File: src/rtl/cb_ctx.sv
// cb_ctx: multi-context connection block with a serial configuration loader.
//
// Routes two adjacent CLBs and two single-length track bundles through
// select-driven muxes. NUM_CTX configuration banks are held; the bank chosen
// by active_ctx drives the muxes combinationally. A daisy-chained,
// ID-addressed serial frame (ID, target ctx, payload) fills a shadow register
// that is committed to one bank in a single cycle, so a live bank is never
// seen half-written.
//
// Ports:
//   clk, crst                  clock, synchronous active-high reset
//   clb0_output, clb1_output   CLB outputs (0 = same tile, 1 = adjacent)
//   clb0_input, clb1_input     CLB input drivers
//   single0_in, single1_in     track inputs
//   single0_out, single1_out   track drivers
//   ctx_sel, ctx_switch        requested context and load strobe
//   active_ctx                 current live context
//   cfg_in_start, cfg_bit_in   serial frame in
//   cfg_out_start, cfg_bit_out serial frame forwarded to the next block
//   cfg_busy, cfg_done, cfg_err frame status
module cb_ctx #(
    parameter int CLB_IWIDTH = 10,
    parameter int CLB_OWIDTH = 4,
    parameter int CHN_WIDTH  = 16,
    parameter int NUM_CTX    = 2,
    parameter int ID_WIDTH   = 3,
    parameter int ID         = 7,
    localparam int CW        = (NUM_CTX > 1) ? $clog2(NUM_CTX) : 1
) (
    input  logic                  clk,
    input  logic                  crst,
    input  logic [CLB_OWIDTH-1:0] clb0_output,
    input  logic [CLB_OWIDTH-1:0] clb1_output,
    output logic [CLB_IWIDTH-1:0] clb0_input,
    output logic [CLB_IWIDTH-1:0] clb1_input,
    input  logic [CHN_WIDTH-1:0]  single0_in,
    input  logic [CHN_WIDTH-1:0]  single1_in,
    output logic [CHN_WIDTH-1:0]  single0_out,
    output logic [CHN_WIDTH-1:0]  single1_out,
    input  logic [CW-1:0]         ctx_sel,
    input  logic                  ctx_switch,
    output logic [CW-1:0]         active_ctx,
    input  logic                  cfg_in_start,
    input  logic                  cfg_bit_in,
    output logic                  cfg_out_start,
    output logic                  cfg_bit_out,
    output logic                  cfg_busy,
    output logic                  cfg_done,
    output logic                  cfg_err
);

    // Mux source counts (including the constant-0 source) and select widths
    localparam int SO_LEN   = CHN_WIDTH + 2 * CLB_OWIDTH + 1;
    localparam int CI_LEN   = 2 * CHN_WIDTH + CLB_OWIDTH + 1;
    localparam int SO       = $clog2(SO_LEN);
    localparam int CI       = $clog2(CI_LEN);
    localparam int S0_BASE  = 0;
    localparam int S1_BASE  = CHN_WIDTH * SO;
    localparam int C0_BASE  = 2 * CHN_WIDTH * SO;
    localparam int C1_BASE  = C0_BASE + CLB_IWIDTH * CI;
    localparam int CFG_SIZE = C1_BASE + CLB_IWIDTH * CI;
    localparam int H        = ID_WIDTH + CW;
    localparam int CNT_MAX  = (CFG_SIZE > H) ? CFG_SIZE : H;
    localparam int CNT_W    = $clog2(CNT_MAX + 1);

    localparam logic [ID_WIDTH-1:0] ID_W = ID_WIDTH'(ID);
    localparam logic [CW:0]         NCTX = (CW + 1)'(NUM_CTX);

    typedef enum logic [2:0] {
        ST_IDLE   = 3'd0,
        ST_HDR    = 3'd1,
        ST_LOAD   = 3'd2,
        ST_SKIP   = 3'd3,
        ST_COMMIT = 3'd4
    } state_t;

    state_t              state_r;
    state_t              state_s;
    logic [CNT_W-1:0]    cnt_r;
    logic [H-2:0]        hdr_r;
    logic [CW-1:0]       tgt_r;
    logic [CW-1:0]       active_ctx_r;
    logic [CFG_SIZE-1:0] shadow_r;
    logic [CFG_SIZE-1:0] bank_r [NUM_CTX];
    logic                cfg_bit_out_r;
    logic                cfg_out_start_r;
    logic                cfg_busy_r;
    logic                cfg_done_r;
    logic                cfg_err_r;

    logic [H-1:0]        hdr_full_s;
    logic                id_match_s;
    logic                ctx_ok_s;
    logic                hdr_last_s;
    logic                pay_last_s;
    logic                err_s;

    logic [CFG_SIZE-1:0] act_bank_s;
    logic [(2**SO)-1:0]  so0_src_s;
    logic [(2**SO)-1:0]  so1_src_s;
    logic [(2**CI)-1:0]  ci0_src_s;
    logic [(2**CI)-1:0]  ci1_src_s;

    assign active_ctx    = active_ctx_r;
    assign cfg_bit_out   = cfg_bit_out_r;
    assign cfg_out_start = cfg_out_start_r;
    assign cfg_busy      = cfg_busy_r;
    assign cfg_done      = cfg_done_r;
    assign cfg_err       = cfg_err_r;

    // Next-state decode; the header is judged on its last bit still on the wire
    always_comb begin
        state_s    = state_r;
        err_s      = 1'b0;
        hdr_full_s = {hdr_r, cfg_bit_in};
        id_match_s = (hdr_full_s[H-1:CW] == ID_W);
        ctx_ok_s   = ({1'b0, hdr_full_s[CW-1:0]} < NCTX);
        hdr_last_s = (cnt_r == CNT_W'(H - 1));
        pay_last_s = (cnt_r == CNT_W'(CFG_SIZE - 1));
        case (state_r)
            ST_IDLE: begin
                if (cfg_in_start) begin
                    state_s = ST_HDR;
                end else begin
                    state_s = ST_IDLE;
                end
            end
            ST_HDR: begin
                if (cfg_in_start) begin
                    state_s = ST_HDR;
                end else if (hdr_last_s) begin
                    if (id_match_s && ctx_ok_s) begin
                        state_s = ST_LOAD;
                    end else begin
                        state_s = ST_SKIP;
                        err_s   = id_match_s;
                    end
                end else begin
                    state_s = ST_HDR;
                end
            end
            ST_LOAD: begin
                if (cfg_in_start) begin
                    state_s = ST_HDR;
                end else if (pay_last_s) begin
                    state_s = ST_COMMIT;
                end else begin
                    state_s = ST_LOAD;
                end
            end
            ST_SKIP: begin
                if (cfg_in_start) begin
                    state_s = ST_HDR;
                end else if (pay_last_s) begin
                    state_s = ST_IDLE;
                end else begin
                    state_s = ST_SKIP;
                end
            end
            ST_COMMIT: begin
                if (cfg_in_start) begin
                    state_s = ST_HDR;
                end else begin
                    state_s = ST_IDLE;
                end
            end
            default: begin
                state_s = ST_IDLE;
            end
        endcase
    end

    // Config state, shadow/bank storage, forwarding flops and active context
    always_ff @(posedge clk) begin
        if (crst) begin
            state_r         <= ST_IDLE;
            cnt_r           <= '0;
            hdr_r           <= '0;
            tgt_r           <= '0;
            active_ctx_r    <= '0;
            shadow_r        <= '0;
            cfg_bit_out_r   <= 1'b0;
            cfg_out_start_r <= 1'b0;
            cfg_busy_r      <= 1'b0;
            cfg_done_r      <= 1'b0;
            cfg_err_r       <= 1'b0;
            for (int i = 0; i < NUM_CTX; i++) begin
                bank_r[i] <= '0;
            end
        end else begin
            state_r         <= state_s;
            cfg_bit_out_r   <= cfg_bit_in;
            cfg_out_start_r <= cfg_in_start;
            cfg_busy_r      <= (state_s != ST_IDLE);
            cfg_done_r      <= (state_s == ST_COMMIT);
            cfg_err_r       <= err_s;

            // A start always restarts the header with the current bit as bit 0
            if (cfg_in_start) begin
                hdr_r <= (H - 1)'(cfg_bit_in);
                cnt_r <= CNT_W'(1);
            end else begin
                if (state_r == ST_HDR) begin
                    hdr_r <= hdr_full_s[H-2:0];
                end
                if ((state_s == state_r) && (state_r != ST_IDLE)) begin
                    cnt_r <= cnt_r + CNT_W'(1);
                end else begin
                    cnt_r <= '0;
                end
            end

            if ((state_r == ST_HDR) && hdr_last_s && !cfg_in_start) begin
                tgt_r <= hdr_full_s[CW-1:0];
            end

            // Payload arrives bit 0 first, so shift in from the top
            if ((state_r == ST_LOAD) && !cfg_in_start) begin
                shadow_r <= {cfg_bit_in, shadow_r[CFG_SIZE-1:1]};
            end

            if (state_r == ST_COMMIT) begin
                bank_r[tgt_r] <= shadow_r;
            end

            if (ctx_switch && ({1'b0, ctx_sel} < NCTX)) begin
                active_ctx_r <= ctx_sel;
            end
        end
    end

    // Routing muxes; source vectors are zero-padded so out-of-range selects give 0
    always_comb begin
        act_bank_s = bank_r[active_ctx_r];
        so0_src_s  = '0;
        so1_src_s  = '0;
        ci0_src_s  = '0;
        ci1_src_s  = '0;
        so0_src_s[SO_LEN-1:0] = {clb1_output, clb0_output, single1_in, 1'b0};
        so1_src_s[SO_LEN-1:0] = {clb1_output, clb0_output, single0_in, 1'b0};
        ci0_src_s[CI_LEN-1:0] = {clb1_output, single1_in, single0_in, 1'b0};
        ci1_src_s[CI_LEN-1:0] = {clb0_output, single1_in, single0_in, 1'b0};
        single0_out = '0;
        single1_out = '0;
        clb0_input  = '0;
        clb1_input  = '0;
        for (int j = 0; j < CHN_WIDTH; j++) begin
            single0_out[j] = so0_src_s[act_bank_s[S0_BASE + j * SO +: SO]];
            single1_out[j] = so1_src_s[act_bank_s[S1_BASE + j * SO +: SO]];
        end
        for (int j = 0; j < CLB_IWIDTH; j++) begin
            clb0_input[j] = ci0_src_s[act_bank_s[C0_BASE + j * CI +: CI]];
            clb1_input[j] = ci1_src_s[act_bank_s[C1_BASE + j * CI +: CI]];
        end
    end

endmodule
File: config.mk
export PLATFORM = asap7
export DESIGN_NAME = cb_ctx
export DESIGN_NICKNAME = d
export VERILOG_FILES = /design/src/rtl/cb_ctx.sv
export SDC_FILE = /design/constraint.sdc
export NUM_CORES = 2
export LEC_CHECK = 0
export ABC_AREA = 1
export BUFFER_PORTS_ARGS = -buffer_cell BUFx3_ASAP7_75t_R
export CORE_MARGIN = 2.5
export CORE_UTILIZATION = 45
export CORNER = TC
export DETAILED_ROUTE_END_ITERATION = 16
export HOLD_SLACK_MARGIN = 12.0
export PLACE_DENSITY_LB_ADDON = 0.15
export RECOVER_POWER = 100
export REMOVE_ABC_BUFFERS = 1
export SLEW_MARGIN = 25
export SYNTH_ARGS = -nofsm -noshare
export SYNTH_HDL_FRONTEND = slang
export SYNTH_SLANG_ARGS = --single-unit
File: constraint.sdc
# times in ps, capacitances in fF
create_clock -name clk -period 860 [get_ports clk]
set_input_delay 258 -clock clk [delete_from_list [all_inputs] [get_ports clk]]
set_output_delay 258 -clock clk [all_outputs]
set_load 0.5 [all_outputs]
==> impl_results.md <==
- Worst-skew pair later-pin latency: 101 ps
- Warnings from Yosys: 1
- Status: finished, violations left
- Register area share after synthesis: 30.51%
- Final Skew: 16.11 ps
- Initial Utilization: 45.44%
- GRT Residual Overflow: 0
- Failing checks: slew limit
- WHS Endpoint: bank_r[0][243]
- Synthesized instance count: 7088
- HP Class: register to register
- Fin nets: 6920
- Diode count: 0
- Least-Margin Pin Slew: 414.2 ps
- Max-slew headroom: -29.42%
- Worst reg-to-reg setup slack: 335 ps
- Vias/cell: 8.851
- Core footprint: 0.001811 sq mm
- Number of global-route vias before repair: 54.90k
- FF-to-FF Start: state_r[0]
- DIE AREA: 0.002281 sq mm
- Ports: 104
- Hold path depth: 2
- Area growth, synth to finish: 3.190%
- Commonest register cell after synthesis: DFFHQNx1
- Yosys cell types: 39
- Setup crit start kind: register
- Fmax: 1201 MHz
- Clock Sink Count: 861
- WL final: 23390 microns
- Final min period: 832.5 ps
- Synth Register Bits: 861
- Reg2reg end: bank_r[0][75]
- Reg clk slew, reported paths: 18 ps
- Slew Limit Fails: 131
- CTS Buffer Depth: 3
- Row cnt: 157
- CP max FO: 18
- Ys async rst share: 0%
- Reg2Reg Depth: 5
- Synthesized area per cell: 0.1161 sq um
- GPL Wtd Cong: 0.6014
- HPWL after DPL: 14700 microns
- TritonCTS clock tree: built
- # hold bufs at CTS: 0
- Chip height: 47.76 microns
- Maximum VDD drop: 2.591 mV
- First-pass GRT wire length: 33740 microns
- Hold wc startpoint: shadow_r[243]
- Hold WS: 62.63 ps
- DR pass1 iterations: 7
- Total power: 2.681 mW
- Setup violations, final: 0
- Arrival @ worst endpoint: 575 ps
- Setup CP Type: register to primary output
- H-tree levels: 2
- RSZ-0062 raised after global routing: false
- Critical path endpoint category: primary output
- Post-DR wirelength/cell: 3.202 microns
- Port buffer count: 102
- GRT Total Usage: 11.83%
- ANT nets after route: 0
- Leak Pwr: 788.6 nW
- Max_cap viols: 0
- Number of buffers created by CTS: 49
- Final Hold Fails: 0
- Setup tns final: 0 ps
- DR vias: 64.66k
- Width of the die: 47.76 microns
- Proportion of layout cells with a drive suffix above 1: 17.45%
- CP required: 602 ps
- Root buffer cell: BUFx16f
- DRC viols: 0
- Power Dens Cells: 3157 mW/mm^2
- Period utilization: 96.80%
- First DRT Iteration DRCs: 1784
- Pin count of the biggest net entering global routing: 125
- Post-Syn Area: 822.8 sq um
critical path, stage by stage, from the launching register on:
cell and delay [ps]:
DFFHQNx3 71, BUFx6f 27, BUFx3 43, NAND2x1 33
OAI21x1 54, INVx1 80, OAI21x1 28, NAND2x1 21
AOI21x1 12, AOI21x1 16, NAND2x1 12, OAI21x1 15
BUFx3 24
worst max-delay path by stage:
stage | from | cells past startpoint | to
5_1_grt | register | 12 | single0_out[14]
2_1_floorplan | register | 10 | clb0_input[7]
3_5_place_dp | clb0_output[0] | 9 | single1_out[1]
6_report | register | 12 | clb1_input[3]
3_3_place_gp | clb0_output[0] | 9 | single1_out[1]
4_1_cts | register | 11 | clb1_input[8]
per-stage QoR:
| stage | setup slack [ps] | utilization (%) | cells | instance area [sq um] |
|---|---|---|---|---|
| floorplan | -2796 | - | 6489 | 775.8 |
| global placement | 60.22 | 45.07 | 7174 | 816.0 |
| detailed placement | 61.99 | 45.09 | 7175 | 816.5 |
| CTS | -0.6527 | 46.75 | 7278 | 846.5 |
| global route | 4.995 | 46.89 | 7305 | 849.1 |
| finish | 27.49 | 46.89 | 7305 | 849.1 |
synthesized netlist by cell type (2+ instances only):
cell         n  area [sq um]
INVx1     1060         46.36
NAND2x1    990         86.61
DFFHQNx1   861         251.1
AOI21x1    601         70.10
OAI21x1    600         69.98
AO32x1     560         65.32
BUFx2      514         37.47
NOR2x1     408         35.69
AO21x1     328         28.69
OA21x2     299         30.52
OA211x2    285         33.24
AND2x2     115         10.06
AOI211x1   106         18.55
AND3x1      60         5.249
BUFx3       56         4.899
INVx2       47         2.741
NAND3x1     45         7.217
OR3x1       43         3.762
AND4x1      21         2.143
BUFx6f      13         1.895
NAND2x2     12         1.750
NOR3x1      12         1.925
BUFx4f      10         1.166
BUFx12f      6         1.575
AOI22x1      5        0.7290
INVx3        5        0.3645
AOI221x1     4        0.8165
NOR2x2       4        0.5832
XOR2x2       4        0.6415
OR4x1        3        0.3062
AO221x1      2        0.2916
INVx4        2        0.1750
state kept, by name, summed over array words and instances, names as in the netlist, named ones only:
signal and flops:
bank_r 560, shadow_r 280, tgt_r 1, hdr_r 3, state_r 3, cnt_r 9, cfg_busy 1, active_ctx 1
cfg_bit_out 1, cfg_out_start 1
cells by family (layout without fill, tap and decap cells):
kind of cell,after synthesis,in the layout,share of synthesized area (%)
compound gates,2793,2793,38.74
xor+xnor,5,5,0.09746
buf+inv,1713,1537,11.75
flops,861,861,30.51
other cells,1,1,0.005316
simple gates,1715,1715,18.90
area by class of cell:
type                    instances  area, sq um
fillers                      9466        961.6
multi-input cells            4513        475.6
flip-flops and latches        861        251.1
inverters                    1114        49.63
repair buffers                334        33.13
clock buffers                  70        24.55
well taps                     393        11.46
clock inverters                19        3.543
tie cells                       1      0.04374
placed cells by master (no fill, tap or decap), types with 52 or more instances in the layout:
cell type	instances
OA211x2	285
AND3x1	60
NAND2x1	981
OAI21x1	600
BUFx3	234
AOI211x1	106
BUFx2	52
AND2x2	115
AOI21x1	601
AO32x1	560
OA21x2	299
INVx1	1064
NOR2x1	408
DFFHQNx1	859
AO21x1	328
per-layer routing:
metal	vias to the layer above	track usage, %	wire length, microns
M1	23690	-	-
M6	2	0	4
M5	4	1.357	362
M3	4202	23.89	11270
M2	36470	28.58	8793
M4	290	3.407	2945
M7	-	0.05334	12
power by group:
group	total [mW]	internal, mW	switching, mW
registers	1.19	1.19	0.000773
logic	0.376	0.120	0.255
clock network	1.12	0.653	0.464
what timing repair did:
| action | CTS | global route |
|---|---|---|
| endpoints found under the setup margin | 16 | 20 |
| resized for setup | 9 | 3 |
| setup buffers | 14 | 21 |
| pin swaps | 4 | 3 |
Note: power is estimated with default switching activity, not from simulation.
